This design was run with modified .lib files in place of the original ASAP7 PDK's. Gate delays, capacitances and power were changed (see the excerpt below), so these are not the results of the original ASAP7. The PDK's .lef, .gds and wire RC files are unchanged.

**src/rtl/alu_arbiter.sv**
```systemverilog
// ---------------------------------------------------------------------------
// alu_arbiter
//
// Purpose:
//   Shares one external combinational ALU between two requesters. Requests are
//   arbitrated round-robin; the winner's opcode and operands are latched into
//   registers that drive the ALU, the ALU result and flags are captured one
//   cycle later and held on the response port until the owner accepts them.
//   A response handshake and a new grant may happen in the same cycle, which
//   gives a peak rate of one operation every two cycles.
//
// Optional feature:
//   Define ALU_ARBITER_STATS_EN to add the gnt_cnt output: one saturating
//   accept counter per requester (slice i = requester i), cleared by rst.
//
// Ports:
//   clk, rst      : clock (rising edge) and synchronous active-high reset
//   req_valid     : [1:0] request valid, bit i = requester i
//   req_ready     : [1:0] request accepted this cycle (one-hot or zero)
//   req_opcode    : [5:0] opcode, requester i in [3i+2:3i]
//   req_op_0/1    : [2*DATA_WIDTH-1:0] operands, requester i in slice i
//   rsp_valid     : [1:0] result valid for requester i (at most one bit)
//   rsp_ready     : [1:0] requester i accepts the result
//   rsp_data      : registered ALU result, shared by both requesters
//   rsp_zero      : registered ALU ZERO flag
//   rsp_negative  : registered ALU NEGATIVE flag
//   alu_opcode    : [2:0] to ALU opcode
//   alu_op_0/1    : [DATA_WIDTH-1:0] to ALU operands
//   alu_out       : [DATA_WIDTH-1:0] from ALU result
//   alu_zero      : from ALU ZERO
//   alu_negative  : from ALU NEGATIVE
//   gnt_cnt       : [2*CNT_WIDTH-1:0] grant counters (ALU_ARBITER_STATS_EN only)
// ---------------------------------------------------------------------------
module alu_arbiter #(
    parameter int DATA_WIDTH = 32,
    parameter int CNT_WIDTH  = 16
) (
    input  logic                    clk,
    input  logic                    rst,
    input  logic [1:0]              req_valid,
    output logic [1:0]              req_ready,
    input  logic [5:0]              req_opcode,
    input  logic [2*DATA_WIDTH-1:0] req_op_0,
    input  logic [2*DATA_WIDTH-1:0] req_op_1,
    output logic [1:0]              rsp_valid,
    input  logic [1:0]              rsp_ready,
    output logic [DATA_WIDTH-1:0]   rsp_data,
    output logic                    rsp_zero,
    output logic                    rsp_negative,
    output logic [2:0]              alu_opcode,
    output logic [DATA_WIDTH-1:0]   alu_op_0,
    output logic [DATA_WIDTH-1:0]   alu_op_1,
    input  logic [DATA_WIDTH-1:0]   alu_out,
    input  logic                    alu_zero,
    input  logic                    alu_negative
`ifdef ALU_ARBITER_STATS_EN
   ,output logic [2*CNT_WIDTH-1:0]  gnt_cnt
`endif
);

    typedef enum logic [1:0] {
        IDLE = 2'd0,
        EXEC = 2'd1,
        RESP = 2'd2
    } state_t;

    state_t state;
    state_t state_next;
    logic   rr_ptr;
    logic   owner;

    logic   can_grant;
    logic   grant_any;
    logic   grant_idx;
    logic   accept;

    // A new grant is possible when idle, or in RESP in the very cycle the
    // owner takes its result, so the next op can start without a bubble.
    always_comb begin
        can_grant = 1'b0;
        if (state == IDLE) begin
            can_grant = 1'b1;
        end else if (state == RESP) begin
            can_grant = rsp_ready[owner];
        end
    end

    // Choose the winner: a lone requester always wins, a tie goes to the
    // round-robin pointer, which always points away from the last winner.
    always_comb begin
        grant_any = 1'b0;
        grant_idx = rr_ptr;
        case (req_valid)
            2'b01: begin
                grant_any = 1'b1;
                grant_idx = 1'b0;
            end
            2'b10: begin
                grant_any = 1'b1;
                grant_idx = 1'b1;
            end
            2'b11: begin
                grant_any = 1'b1;
                grant_idx = rr_ptr;
            end
            default: begin
                grant_any = 1'b0;
                grant_idx = rr_ptr;
            end
        endcase
    end

    assign accept    = can_grant & grant_any;
    assign req_ready = accept ? (grant_idx ? 2'b10 : 2'b01) : 2'b00;

    // The response is presented only to the owner; the other bit stays low.
    assign rsp_valid = (state == RESP) ? (owner ? 2'b10 : 2'b01) : 2'b00;

    // Next-state logic: EXEC always lasts exactly one cycle; RESP leaves only
    // on the owner's handshake, straight into EXEC if a new op was granted.
    always_comb begin
        state_next = state;
        case (state)
            IDLE: begin
                if (accept) begin
                    state_next = EXEC;
                end
            end
            EXEC: begin
                state_next = RESP;
            end
            RESP: begin
                if (rsp_ready[owner]) begin
                    state_next = accept ? EXEC : IDLE;
                end
            end
            default: begin
                state_next = IDLE;
            end
        endcase
    end

    // State, arbitration pointer and datapath registers. The ALU inputs only
    // change on an accept, so they hold steady while idle or waiting on a
    // slow requester. The ALU result is sampled at the end of EXEC, once
    // the latched operands have had a full cycle to settle through the ALU.
    always_ff @(posedge clk) begin
        if (rst) begin
            state        <= IDLE;
            rr_ptr       <= 1'b0;
            owner        <= 1'b0;
            alu_opcode   <= '0;
            alu_op_0     <= '0;
            alu_op_1     <= '0;
            rsp_data     <= '0;
            rsp_zero     <= 1'b0;
            rsp_negative <= 1'b0;
        end else begin
            state <= state_next;
            if (accept) begin
                owner      <= grant_idx;
                rr_ptr     <= ~grant_idx;
                alu_opcode <= grant_idx ? req_opcode[5:3] : req_opcode[2:0];
                alu_op_0   <= grant_idx ? req_op_0[2*DATA_WIDTH-1:DATA_WIDTH]
                                        : req_op_0[DATA_WIDTH-1:0];
                alu_op_1   <= grant_idx ? req_op_1[2*DATA_WIDTH-1:DATA_WIDTH]
                                        : req_op_1[DATA_WIDTH-1:0];
            end
            if (state == EXEC) begin
                rsp_data     <= alu_out;
                rsp_zero     <= alu_zero;
                rsp_negative <= alu_negative;
            end
        end
    end

`ifdef ALU_ARBITER_STATS_EN
    logic [CNT_WIDTH-1:0] cnt [2];

    // One counter per requester, bumped on each of its accepts and pinned
    // at all-ones rather than wrapping.
    always_ff @(posedge clk) begin
        if (rst) begin
            cnt[0] <= '0;
            cnt[1] <= '0;
        end else begin
            for (int i = 0; i < 2; i++) begin
                if (accept && (grant_idx == 1'(i)) && (cnt[i] != '1)) begin
                    cnt[i] <= cnt[i] + CNT_WIDTH'(1);
                end
            end
        end
    end

    assign gnt_cnt = {cnt[1], cnt[0]};
`else
    // CNT_WIDTH only sizes the counters; keep it referenced when they are absent.
    logic [CNT_WIDTH-1:0] unused_cnt_width;
    assign unused_cnt_width = '0;
`endif

endmodule

```
**config.mk**
```make
export PLATFORM = asap7
export DESIGN_NAME = alu_arbiter
export DESIGN_NICKNAME = d
export VERILOG_FILES = /design/src/rtl/alu_arbiter.sv
export SDC_FILE = /design/constraint.sdc
export NUM_CORES = 1
export LEC_CHECK = 0
export BUFFER_PORTS_ARGS = -buffer_cell BUFx2_ASAP7_75t_R
export CAP_MARGIN = 20
export CORE_AREA = 1 1 14.3 13.1
export CORNER = TC
export DETAILED_ROUTE_END_ITERATION = 8
export DIE_AREA = 0 0 15.3 14.1
export PLACE_DENSITY_LB_ADDON = 0.1
export SYNTH_ARGS = -nofsm -noshare
export SYNTH_HDL_FRONTEND = slang
export SYNTH_SLANG_ARGS = --single-unit
export TC_NLDM_LIB_FILES = /design/modified/asap7sc7p5t_AO_RVT_TT_nldm_211120.lib /design/modified/asap7sc7p5t_INVBUF_RVT_TT_nldm_220122.lib /design/modified/asap7sc7p5t_OA_RVT_TT_nldm_211120.lib /design/modified/asap7sc7p5t_SIMPLE_RVT_TT_nldm_211120.lib /design/modified/asap7sc7p5t_SEQ_RVT_TT_nldm_220123.lib
```
**constraint.sdc**
```tcl
# times in ps, capacitances in fF
create_clock -name clk -period 239 [get_ports clk]
set_input_delay 11.95 -clock clk [delete_from_list [all_inputs] [get_ports clk]]
set_output_delay 11.95 -clock clk [all_outputs]
set_load 1 [all_outputs]
```
**asap7_excerpts/config.mk**
```make
# Excerpt of asap7/config.mk
# A value set with ?= is a default, which the design's own settings replace.
export DONT_USE_CELLS          = *x1p*_ASAP7* *xp*_ASAP7*
export DONT_USE_CELLS          += SDF* ICG*
export IO_PLACER_H             ?= M4
export IO_PLACER_V             ?= M5
export MIN_ROUTING_LAYER       ?= M2
export MIN_CLK_ROUTING_LAYER   ?= M4
export MAX_ROUTING_LAYER       ?= M7
```
**asap7_excerpts/tech.lef**
```lef
# Excerpt of asap7/lef/asap7_tech_1x_201209.lef
LAYER M2
  TYPE ROUTING ;
  DIRECTION HORIZONTAL ;
  WIDTH 0.018 ;
  PITCH 0.045 0.036 ;
END M2
LAYER M3
  TYPE ROUTING ;
  DIRECTION VERTICAL ;
  PITCH 0.036 ;
  WIDTH 0.018 ;
END M3
LAYER M4
  TYPE ROUTING ;
  DIRECTION HORIZONTAL ;
  PITCH 0.048 ;
  WIDTH 0.024 ;
END M4
LAYER M5
  TYPE ROUTING ;
  DIRECTION VERTICAL ;
  PITCH 0.048 ;
  WIDTH 0.024 ;
END M5
LAYER M6
  TYPE ROUTING ;
  DIRECTION HORIZONTAL ;
  PITCH 0.064 ;
  WIDTH 0.032 ;
END M6
LAYER M7
  TYPE ROUTING ;
  DIRECTION VERTICAL ;
  PITCH 0.064 ;
  WIDTH 0.032 ;
  TYPE ROUTING ;
  DIRECTION VERTICAL ;
END M7
# Excerpt of asap7/lef/asap7sc7p5t_28_R_1x_220121a.lef
SITE asap7sc7p5t
  CLASS CORE ;
  SIZE 0.054 BY 0.270 ;
END asap7sc7p5t
```
**asap7_excerpts/setRC.tcl**
```tcl
# Excerpt of asap7/setRC.tcl
# Resistance in kohm and capacitance in fF, per um of wire. Final timing uses extracted values instead.
set_layer_rc -layer M2 -resistance 4.62311E-02 -capacitance 1.84542E-01
set_layer_rc -layer M3 -resistance 3.63251E-02 -capacitance 1.53955E-01
set_layer_rc -layer M4 -resistance 2.03083E-02 -capacitance 1.89434E-01
set_layer_rc -layer M5 -resistance 1.93005E-02 -capacitance 1.71593E-01
set_layer_rc -layer M6 -resistance 1.18619E-02 -capacitance 1.76146E-01
set_layer_rc -layer M7 -resistance 1.25311E-02 -capacitance 1.47030E-01
set_wire_rc -signal -resistance 3.23151E-02 -capacitance 1.73323E-01
set_wire_rc -clock -resistance 5.13971E-02 -capacitance 1.44549E-01
```
**asap7_excerpts/modified/cells.lib**
```liberty
/* modified .lib: these are not the original PDK's values */
/* An excerpt, not the whole library; the values are the modified ones that the flow read. It holds,
   for a selection of cell families, the type with the most instances after synthesis. Some cells of
   the worst setup path after synthesis are included. Some of that path's arcs have their delay
   table, with only the index points near the path's slews and loads. Further tables are examples,
   with their first few index points only. All files have the units and conditions of the first.
   Other cells, attributes and tables are omitted. */
/* /design/modified/asap7sc7p5t_AO_RVT_TT_nldm_211120.lib (modified) */
library (asap7sc7p5t_AO_RVT_TT_nldm_211120) {
  delay_model : table_lookup;
  capacitive_load_unit (1,ff);
  leakage_power_unit : "1pW";
  time_unit : "1ps";
  voltage_unit : "1V";
  nom_voltage : 0.7;
  lu_table_template (delay_template_7x7_x1) {
    variable_1 : input_net_transition;
    variable_2 : total_output_net_capacitance;
  }
  cell (AO211x2_ASAP7_75t_R) {
    area : 0.23328;
    pin (Y) {
      direction : output;
      function : "(A1 * A2) + (B) + (C)";
      timing () {
        related_pin : "A1";
        timing_sense : positive_unate;
        timing_type : combinational;
        cell_rise (delay_template_7x7_x1) {
          index_1 ("20, 40");
          index_2 ("1.44, 2.88, 5.76");
          values ( \
            "17.9906, 20.216, 23.9939", \
            "21.6755, 23.882, 27.664" \
          );
        }
      }
    }
    pin (A1) {
      direction : input;
      capacitance : 0.850373;
    }
    pin (A2) {
      direction : input;
      capacitance : 0.801247;
    }
    pin (B) {
      direction : input;
      capacitance : 0.770926;
    }
    pin (C) {
      direction : input;
      capacitance : 0.808277;
    }
  }
  cell (AO32x1_ASAP7_75t_R) {
    area : 0.11664;
    leakage_power () {
      value : 136.79;
    }
    pin (Y) {
      direction : output;
      function : "(A1 * A2 * A3) + (B1 * B2)";
    }
    pin (A1) {
      direction : input;
      capacitance : 0.472255;
    }
    pin (A2) {
      direction : input;
      capacitance : 0.39186;
    }
    pin (A3) {
      direction : input;
      capacitance : 0.437407;
    }
    pin (B1) {
      direction : input;
      capacitance : 0.416468;
    }
    pin (B2) {
      direction : input;
      capacitance : 0.377065;
    }
  }
}
/* /design/modified/asap7sc7p5t_INVBUF_RVT_TT_nldm_220122.lib (modified) */
library (asap7sc7p5t_INVBUF_RVT_TT_nldm_211120) {
  lu_table_template (delay_template_7x7_x1) {
    variable_1 : input_net_transition;
    variable_2 : total_output_net_capacitance;
  }
  power_lut_template (power_template_7x7_x1) {
    variable_1 : input_transition_time;
    variable_2 : total_output_net_capacitance;
  }
  cell (BUFx2_ASAP7_75t_R) {
    area : 0.0729;
    leakage_power () {
      value : 139.155;
    }
    pin (Y) {
      direction : output;
      function : "A";
      internal_power () {
        related_pin : "A";
        rise_power (power_template_7x7_x1) {
          index_1 ("5, 10");
          index_2 ("1.44, 2.88, 5.76");
          values ( \
            "0.152938, 0.160252, 0.166856", \
            "0.14973, 0.156437, 0.163916" \
          );
        }
      }
    }
    pin (A) {
      direction : input;
      capacitance : 0.373995;
    }
  }
  cell (BUFx3_ASAP7_75t_R) {
    area : 0.08748;
    pin (Y) {
      direction : output;
      function : "A";
      timing () {
        related_pin : "A";
        timing_sense : positive_unate;
        timing_type : combinational;
        cell_rise (delay_template_7x7_x1) {
          index_1 ("5, 10");
          index_2 ("1.44, 2.88");
          values ( \
            "13.4956, 15.6138", \
            "15.055, 17.1627" \
          );
        }
      }
    }
    pin (A) {
      direction : input;
      capacitance : 0.440713;
    }
  }
  cell (INVx1_ASAP7_75t_R) {
    area : 0.04374;
    leakage_power () {
      value : 51.1588;
    }
    pin (Y) {
      direction : output;
      function : "!A";
      timing () {
        related_pin : "A";
        timing_sense : negative_unate;
        timing_type : combinational;
        cell_rise (delay_template_7x7_x1) {
          index_1 ("20, 40");
          index_2 ("1.44, 2.88");
          values ( \
            "16.4901, 22.8578", \
            "22.3545, 30.495" \
          );
        }
      }
    }
    pin (A) {
      direction : input;
      capacitance : 0.508341;
    }
  }
}
/* /design/modified/asap7sc7p5t_OA_RVT_TT_nldm_211120.lib (modified) */
library (asap7sc7p5t_OA_RVT_TT_nldm_211120) {
  lu_table_template (delay_template_7x7_x1) {
    variable_1 : input_net_transition;
    variable_2 : total_output_net_capacitance;
  }
  cell (OA211x2_ASAP7_75t_R) {
    area : 0.11664;
    leakage_power () {
      value : 141.017;
    }
    pin (Y) {
      direction : output;
      function : "(A1 * B * C) + (A2 * B * C)";
      timing () {
        related_pin : "A1";
        timing_sense : positive_unate;
        timing_type : combinational;
        cell_rise (delay_template_7x7_x1) {
          index_1 ("5, 10");
          index_2 ("1.44, 2.88, 5.76");
          values ( \
            "17.453, 20.2305, 24.8679", \
            "18.3877, 21.1688, 25.8007" \
          );
        }
      }
    }
    pin (A1) {
      direction : input;
      capacitance : 0.341664;
    }
    pin (A2) {
      direction : input;
      capacitance : 0.361836;
    }
    pin (B) {
      direction : input;
      capacitance : 0.275668;
    }
    pin (C) {
      direction : input;
      capacitance : 0.283118;
    }
  }
}
/* /design/modified/asap7sc7p5t_SIMPLE_RVT_TT_nldm_211120.lib (modified) */
library (asap7sc7p5t_SIMPLE_RVT_TT_nldm_211120) {
  lu_table_template (delay_template_7x7_x1) {
    variable_1 : input_net_transition;
    variable_2 : total_output_net_capacitance;
  }
  power_lut_template (power_template_7x7_x1) {
    variable_1 : input_transition_time;
    variable_2 : total_output_net_capacitance;
  }
  cell (AND3x1_ASAP7_75t_R) {
    area : 0.08748;
    leakage_power () {
      value : 96.7296;
    }
    pin (Y) {
      direction : output;
      function : "(A * B * C)";
    }
    pin (A) {
      direction : input;
      capacitance : 0.489497;
    }
    pin (B) {
      direction : input;
      capacitance : 0.459002;
    }
    pin (C) {
      direction : input;
      capacitance : 0.458401;
    }
  }
  cell (AND4x1_ASAP7_75t_R) {
    area : 0.10206;
    pin (Y) {
      direction : output;
      function : "(A * B * C * D)";
      timing () {
        related_pin : "C";
        timing_sense : positive_unate;
        timing_type : combinational;
        cell_rise (delay_template_7x7_x1) {
          index_1 ("10, 20");
          index_2 ("0.72, 1.44, 2.88");
          values ( \
            "25.6267, 29.1534, 35.0875", \
            "27.177, 30.7016, 36.6298" \
          );
        }
      }
    }
    pin (A) {
      direction : input;
      capacitance : 0.493535;
    }
    pin (B) {
      direction : input;
      capacitance : 0.458592;
    }
    pin (C) {
      direction : input;
      capacitance : 0.455922;
    }
    pin (D) {
      direction : input;
      capacitance : 0.471257;
    }
  }
  cell (MAJx2_ASAP7_75t_R) {
    area : 0.13122;
    leakage_power () {
      value : 127.817;
    }
    pin (Y) {
      direction : output;
      function : "(A * B) + (A * C) + (B * C)";
      timing () {
        related_pin : "A";
        timing_sense : positive_unate;
        timing_type : combinational;
        cell_rise (delay_template_7x7_x1) {
          index_1 ("5, 10");
          index_2 ("1.44, 2.88, 5.76");
          values ( \
            "14.3923, 16.9462, 21.2824", \
            "15.372, 17.9208, 22.2569" \
          );
        }
      }
    }
    pin (A) {
      direction : input;
      capacitance : 0.466142;
    }
    pin (B) {
      direction : input;
      capacitance : 0.879614;
    }
    pin (C) {
      direction : input;
      capacitance : 0.748028;
    }
  }
  cell (NAND2x1_ASAP7_75t_R) {
    area : 0.08748;
    leakage_power () {
      value : 83.0243;
    }
    pin (Y) {
      direction : output;
      function : "(!A) + (!B)";
      timing () {
        related_pin : "A";
        timing_sense : negative_unate;
        timing_type : combinational;
        cell_rise (delay_template_7x7_x1) {
          index_1 ("5, 10");
          index_2 ("0.72, 1.44, 2.88");
          values ( \
            "11.311, 14.542, 20.8439", \
            "13.1808, 16.5179, 22.7987" \
          );
        }
      }
    }
    pin (A) {
      direction : input;
      capacitance : 0.930772;
    }
    pin (B) {
      direction : input;
      capacitance : 0.930911;
    }
  }
  cell (NOR2x1_ASAP7_75t_R) {
    area : 0.08748;
    leakage_power () {
      value : 115.709;
    }
    pin (Y) {
      direction : output;
      function : "(!A * !B)";
      timing () {
        related_pin : "A";
        timing_sense : negative_unate;
        timing_type : combinational;
        cell_rise (delay_template_7x7_x1) {
          index_1 ("5, 10");
          index_2 ("0.72, 1.44, 2.88");
          values ( \
            "10.4457, 13.6034, 19.8241", \
            "12.138, 15.3206, 21.5736" \
          );
        }
      }
    }
    pin (A) {
      direction : input;
      capacitance : 0.851156;
    }
    pin (B) {
      direction : input;
      capacitance : 0.864603;
    }
  }
  cell (OR2x2_ASAP7_75t_R) {
    area : 0.08748;
    leakage_power () {
      value : 112.639;
    }
    pin (Y) {
      direction : output;
      function : "(A) + (B)";
      timing () {
        related_pin : "A";
        timing_sense : positive_unate;
        timing_type : combinational;
        cell_rise (delay_template_7x7_x1) {
          index_1 ("5, 10");
          index_2 ("1.44, 2.88");
          values ( \
            "11.9617, 14.1428", \
            "13.1022, 15.2936" \
          );
        }
      }
      internal_power () {
        related_pin : "B";
        rise_power (power_template_7x7_x1) {
          index_1 ("5, 10, 20");
          index_2 ("1.44, 2.88, 5.76");
          values ( \
            "0.162656, 0.170951, 0.178688", \
            "0.15896, 0.167191, 0.175239", \
            "0.151014, 0.156896, 0.162927" \
          );
        }
      }
    }
    pin (A) {
      direction : input;
      capacitance : 0.3395;
    }
    pin (B) {
      direction : input;
      capacitance : 0.348912;
    }
  }
}
/* /design/modified/asap7sc7p5t_SEQ_RVT_TT_nldm_220123.lib (modified) */
library (asap7sc7p5t_SEQ_RVT_TT_nldm_220123) {
  lu_table_template (delay_template_7x7) {
    variable_1 : input_net_transition;
    variable_2 : total_output_net_capacitance;
  }
  power_lut_template (passive_power_template_7x1) {
    variable_1 : input_transition_time;
  }
  cell (DFFHQNx1_ASAP7_75t_R) {
    area : 0.2916;
    leakage_power () {
      value : 271.09;
    }
    pin (QN) {
      direction : output;
      function : "IQN";
      timing () {
        related_pin : "CLK";
        timing_sense : non_unate;
        timing_type : rising_edge;
        cell_fall (delay_template_7x7) {
          index_1 ("5, 10");
          index_2 ("1.44, 2.88, 5.76");
          values ( \
            "44.5536, 51.8715, 62.8067", \
            "46.0825, 53.4011, 64.3366" \
          );
        }
      }
    }
    pin (CLK) {
      direction : input;
      capacitance : 0.479483;
      internal_power () {
        when : "(!D * !QN)";
        fall_power (passive_power_template_7x1) {
          index_1 ("5, 10");
          values ( \
            "0.309872, 0.308019" \
          );
        }
      }
    }
    pin (D) {
      direction : input;
      capacitance : 0.56441;
    }
    ff (IQN,IQNN) {
      clocked_on : "CLK";
      next_state : "!D";
    }
  }
}
```
(results with the modified .lib)
## After elaboration in Yosys (flattened, before gate mapping)

Cells that the tools add are included.
Widths: inputs -> output; s select.

- Register bits after elaboration: 105
- Latch bits: 0
- RAM bits: 0
- Memory bits (read-only): 0
- Bits of input ports: 174
- Output and inout port bits: 105
- Word-level logic and storage cells: 39
- Memories: 0

- $add $sub $neg: 0
- Multipliers: 0
- Divide/modulo/power cells: 0
- $lt $le $gt $ge: 1
- Equality and inequality tests: 7
- Shifts and indexed selects: 0
- Mux-type cells: 17
- Bitwise logic cells: 2
- Reduce and logical (&&, ||, !) cells: 3

Operator list:

| cell | number |
|---|---|
| $mux 32 | 2 |
| $mux 2 | 6 |
| $eq 2x2->1 const B | 3 |
| $mux 1 | 6 |
| $pmux 2 s3 | 1 |
| $eq 2x1->1 const B | 2 |
| $mux 3 | 1 |
| $reduce_or 3->1 | 1 |
| $logic_not 2->1 | 1 |
| $lt 1x2->1 const B | 1 |
| $ne 2x1->1 const B | 1 |
| $ne 2x2->1 const B | 1 |
| $pmux 1 s2 | 1 |
| $reduce_and 2->1 | 1 |
| $and 1x1->1 | 1 |
| $not 1->1 | 1 |

## Logic depth before layout (Yosys ltp)

- Word-level depth: 8
- Gate-level depth with buffers: 8
- Mapped depth without buffers: 4

## Least setup slack after synthesis

OpenSTA, ideal clock, no wires.

- Path kind: flip-flop to flip-flop
- Start point: register owner
- End point: register alu_op_0[14]
- Library setup time: 10.9 ps
- Arrival: 184.3 ps
- Required time: 228.1 ps
- Setup slack: 43.8 ps
- Cell stages (with the launch flop): 8
- Path buffers: 3
- Period minus slack after synthesis: 195.2 ps
- Path through: DFFHQNx1 -> INVx1 -> AO211x2 -> AND4x1 -> BUFx6f -> BUFx6f -> AO32x1 -> BUFx3

- Word-level cells in the longest chain between the ends: 5

RTL lines:

| what | line | text |
|---|---|---|
| start: declaration | 70 | `logic owner;` |
| start signal: assignment | 161 | `owner <= grant_idx;` |
| $mux 1 (implied by the code) (2 in a row) | 84 | `can_grant = rsp_ready[owner];` |
| $mux 1 | 83 | `end else if (state == RESP) begin` |
| $mux 1 | 81 | `if (state == IDLE) begin` |
| $and 1x1->1 | 113 | `assign accept = can_grant & grant_any;` |
| end signal: assignment | 164 | `alu_op_0 <= grant_idx ? req_op_0[2*DATA_WIDTH-1:DATA_WIDTH]` |
| end: declaration | 51 | `output logic [DATA_WIDTH-1:0] alu_op_0,` |

Every way passes these cells. The select of a mux whose other input is x is not followed.
A chain may end at the register's enable or synchronous reset.

## Worst setup path in the final report

- Start point: register owner
- End point: output port req_ready[0]

- Word-level cells in the longest chain between the ends: 6

RTL lines:

| what | line | text |
|---|---|---|
| $mux 1 (implied by the code) (2 in a row) | 84 |  |
| $mux 1 | 83 |  |
| $mux 1 | 81 |  |
| $and 1x1->1 | 113 |  |
| $mux 2 | 114 | `assign req_ready = accept ? (grant_idx ? 2'b10 : 2'b01) : 2'b00;` |
| end: declaration | 41 | `output logic [1:0] req_ready,` |

Every way passes these cells. The select of a mux whose other input is x is not followed.

## Use of the excerpt's cells after synthesis

Cells by type:

| library cell | number | total area (µm²) |
|---|---|---|
| OR2x2 | 135 | 11.810 |
| BUFx2 | 124 | 9.040 |
| INVx1 | 106 | 4.636 |
| DFFHQNx1 | 105 | 30.618 |
| AO32x1 | 67 | 7.815 |
| OA211x2 | 36 | 4.199 |
| BUFx3 | 21 | 1.837 |
| AND3x1 | 4 | 0.350 |
| NAND2x1 | 3 | 0.262 |
| MAJx2 | 2 | 0.262 |
| AND4x1 | 2 | 0.204 |
| AO211x2 | 1 | 0.233 |
| NOR2x1 | 1 | 0.087 |
| types not in the excerpt (9) | 47 | 4.432 |
| all cells | 654 | 75.787 |

## Worst setup path after synthesis, arc by arc

OpenSTA, ideal clock, no wires.

- Path kind: flip-flop to flip-flop
- Launch clock arrival: 0.0 ps

Arc by arc:

| library cell | pins | edge in and out | slew at the input (ps) | output load (fF) | cell delay (ps) |
|---|---|---|---|---|---|
| DFFHQNx1 | CLK -> QN | rise -> fall | 0.0 | 2.24 | 47.1 |
| INVx1 | A -> Y | fall -> rise | 26.8 | 1.85 | 20.5 |
| AO211x2 | A1 -> Y | rise -> rise | 24.7 | 2.97 | 21.2 |
| AND4x1 | C -> Y | rise -> rise | 11.3 | 2.34 | 33.0 |
| BUFx6f | A -> Y | rise -> rise | 24.4 | 6.23 | 20.8 |
| BUFx6f | A -> Y | rise -> rise | 12.1 | 4.69 | 16.4 |
| AO32x1 | A1 -> Y | rise -> rise | 9.9 | 0.44 | 12.6 |
| BUFx3 | A -> Y | rise -> rise | 6.6 | 0.56 | 12.7 |

- Arrival: 184.3 ps
- Required time: 228.1 ps
- Setup slack: 43.8 ps

(results with the modified .lib)
==> impl_metrics.tcl <==
set metrics [dict create \
    drv_slew 0 \
    grt_pass1_wl_mm 3.09 \
    grt_use_total 0.112 \
    drive_gt1_frac 0.722 \
    finalHoldViolCount 0 \
    routedWlPerCell_um 1.82 \
    grt_max_degree 68 \
    io_pins 279 \
    avgSynthCellArea_um2 0.116 \
    period_needed_ps 222 \
    yosys.area.top_type "DFFHQNx1" \
    power_density_mw_per_mm2 8640 \
    layout_commonest_cell "BUFx2" \
    first_pass_iters 4 \
    cts.sinks 105 \
    worstPathArrival_ps 210 \
    dieArea_um2 216 \
    place_congestion 0.569 \
    syn_area_um2 75.8 \
    startpoint_type "flip-flop" \
    final_cell_mix "BUFx2, OR2x2, INVx1" \
    portBuffers 278 \
    syn_inst 654 \
    htree_levels 3 \
    drt-initial-drc-count 191 \
    holdCritPathClass "in -> reg" \
    die_h_um 14.1 \
    grt-ovfl-total 0 \
    timing.critical_path.to_type "output port" \
    worstMarginPinSlew_ps 146 \
    ys_seq_elements 105 \
    fin_cells 1266 \
    vias 7772 \
    finish.utilization 0.744 \
    nFillCells 768 \
    fmaxAchievable_mhz 4510 \
    tritoncts "done" \
    fin_setup_tns_ps 0 \
    grt_pass1_vias 6789 \
    ctsResizeCount 0 \
    total_leakage_power_nw 110 \
    fin_crit_sh 0.928 \
    clk_latency_ps 56 \
    status "complete, no violations" \
    final_antenna_net_count 0 \
    clock-skew-final_ps 3.88 \
    maxCapViolations 0 \
    via_per_inst 6.14 \
    rsz0062_at_grt "false" \
    required_ps 227 \
    dp_hpwl_mm 1.34 \
    ys_top_cells_by_area "DFFHQNx1, OR2x2, BUFx2, AO32x1, INVx1" \
    dp.cells 882 \
    layout_setup_ws_ps 17.1 \
    worstPathMaxFanout 5 \
    drc_errors 0 \
    synth_top_area_frac 0.404 \
    ys_warn_count 1 \
    syn_to_final_growth_pct 54.3 \
    fin_nets 1347 \
    core_area_um2 157 \
    antenna_cells 0 \
    chipWidth_um 15.3 \
    ir_drop_v 0.00328 \
    clk_path_buf_depth 2 \
    yosysSeqAreaShare 0.404 \
    cts_buffers 9 \
    initial_core_util 0.482 \
    finalPower_mw 1.01 \
    wl_mm 2.30 \
    synthDistinctLibCells 22 \
    syn_nets 828 \
    dpl_worst_slack_ps 49.4 \
    clk_pin_slew_ps 27 \
    setup_violations 0 \
    slew_headroom 0.545 \
    clockRootBuffer "BUFx4" \
    rows 44 \
    path_class "reg -> out" \
]
-- worst max-delay path: stages, from the launching register on --
cell      delay, ps
DFFHQNx1         56
INVx1            22
AO211x2          22
AND3x1           22
OA21x2           14
BUFx2            16
-- power breakdown --
| group | leakage (nW) | internal [mW] | switching, mW | total (mW) |
|---|---|---|---|---|
| Clock | 1.68 | 0.0673 | 0.174 | 0.242 |
| Combinational | 80.5 | 0.251 | 0.175 | 0.426 |
| Sequential | 28.0 | 0.327 | 0.0154 | 0.342 |
| Total | 110 | 0.645 | 0.365 | 1.01 |
-- state kept, by name, indices dropped and copies added, names as in the netlist --
| name | cells |
|---|---|
| rsp_zero | 1 |
| rr_ptr | 1 |
| state | 2 |
| alu_opcode | 3 |
| rsp_data | 32 |
| owner | 1 |
| alu_op_0 | 32 |
| rsp_negative | 1 |
| alu_op_1 | 32 |
-- synth_stat cells --
master / count
AND2x2: 1
AND3x1: 4
AND4x1: 2
AO211x2: 1
AO21x1: 36
AO32x1: 67
AOI21x1: 1
BUFx12f: 1
BUFx2: 124
BUFx3: 21
BUFx6f: 2
DFFHQNx1: 105
INVx1: 106
INVx2: 2
MAJx2: 2
NAND2x1: 3
NOR2x1: 1
OA211x2: 36
OA21x2: 2
OAI21x1: 1
OR2x2: 135
OR3x1: 1
-- timing repair --
item,in CTS,in global routing
hold endpoints to repair,104,88
setup buffers,0,0
hold buffers,182,186
-- final timing paths --
path / from / endpoint / slack, ps / cells past startpoint
worst max-delay path: owner / req_ready[0] / 17 / 5
worst min-delay path: alu_out[27] / rsp_data[27] / 3 / 4
worst max register to register: owner / alu_op_1[11] / 30 / 6
worst min register to register: alu_op_0[5] / alu_op_0[5] / 63 / 3
-- metal layers --
layer	global-route usage	routed length, um	vias to the layer above
M5	0.0495	170	0
M3	0.216	1110	626
M2	0.229	716	3887
M4	0.0571	305	186
M6	0	0	0
M7	0	0	-
M1	-	-	3073
-- metrics by stage --
stage                     cell area (um2)  hold WS [ps]
after floorplan                      75.8          5.59
after global placement               88.6          24.5
after detailed placement             88.6          25.1
after CTS                             103         -22.5
after global routing                  117        -0.548
final                                 117          2.66
-- cells by family (layout without fill, tap and decap cells) --
kind of cell | after synthesis | after routing | share of synthesized area
buf+inv | 256 | 780 | 0.214
simple gates | 147 | 147 | 0.170
compound gates | 144 | 144 | 0.209
flops | 105 | 105 | 0.404
fa+ha+maj | 2 | 2 | 0.00346
-- layout make-up --
type / count / area [um2] / area share
inverters: 108 / 4.75 / 0.0406
repair buffers: 656 / 48.6 / 0.415
multi-input cells: 293 / 29.0 / 0.248
clock inverters: 7 / 0.539 / 0.00461
clock buffers: 9 / 0.919 / 0.00786
flip-flops and latches: 105 / 30.6 / 0.262
well taps: 88 / 2.57 / 0.0219
Note: power is estimated with default switching activity, not from simulation.
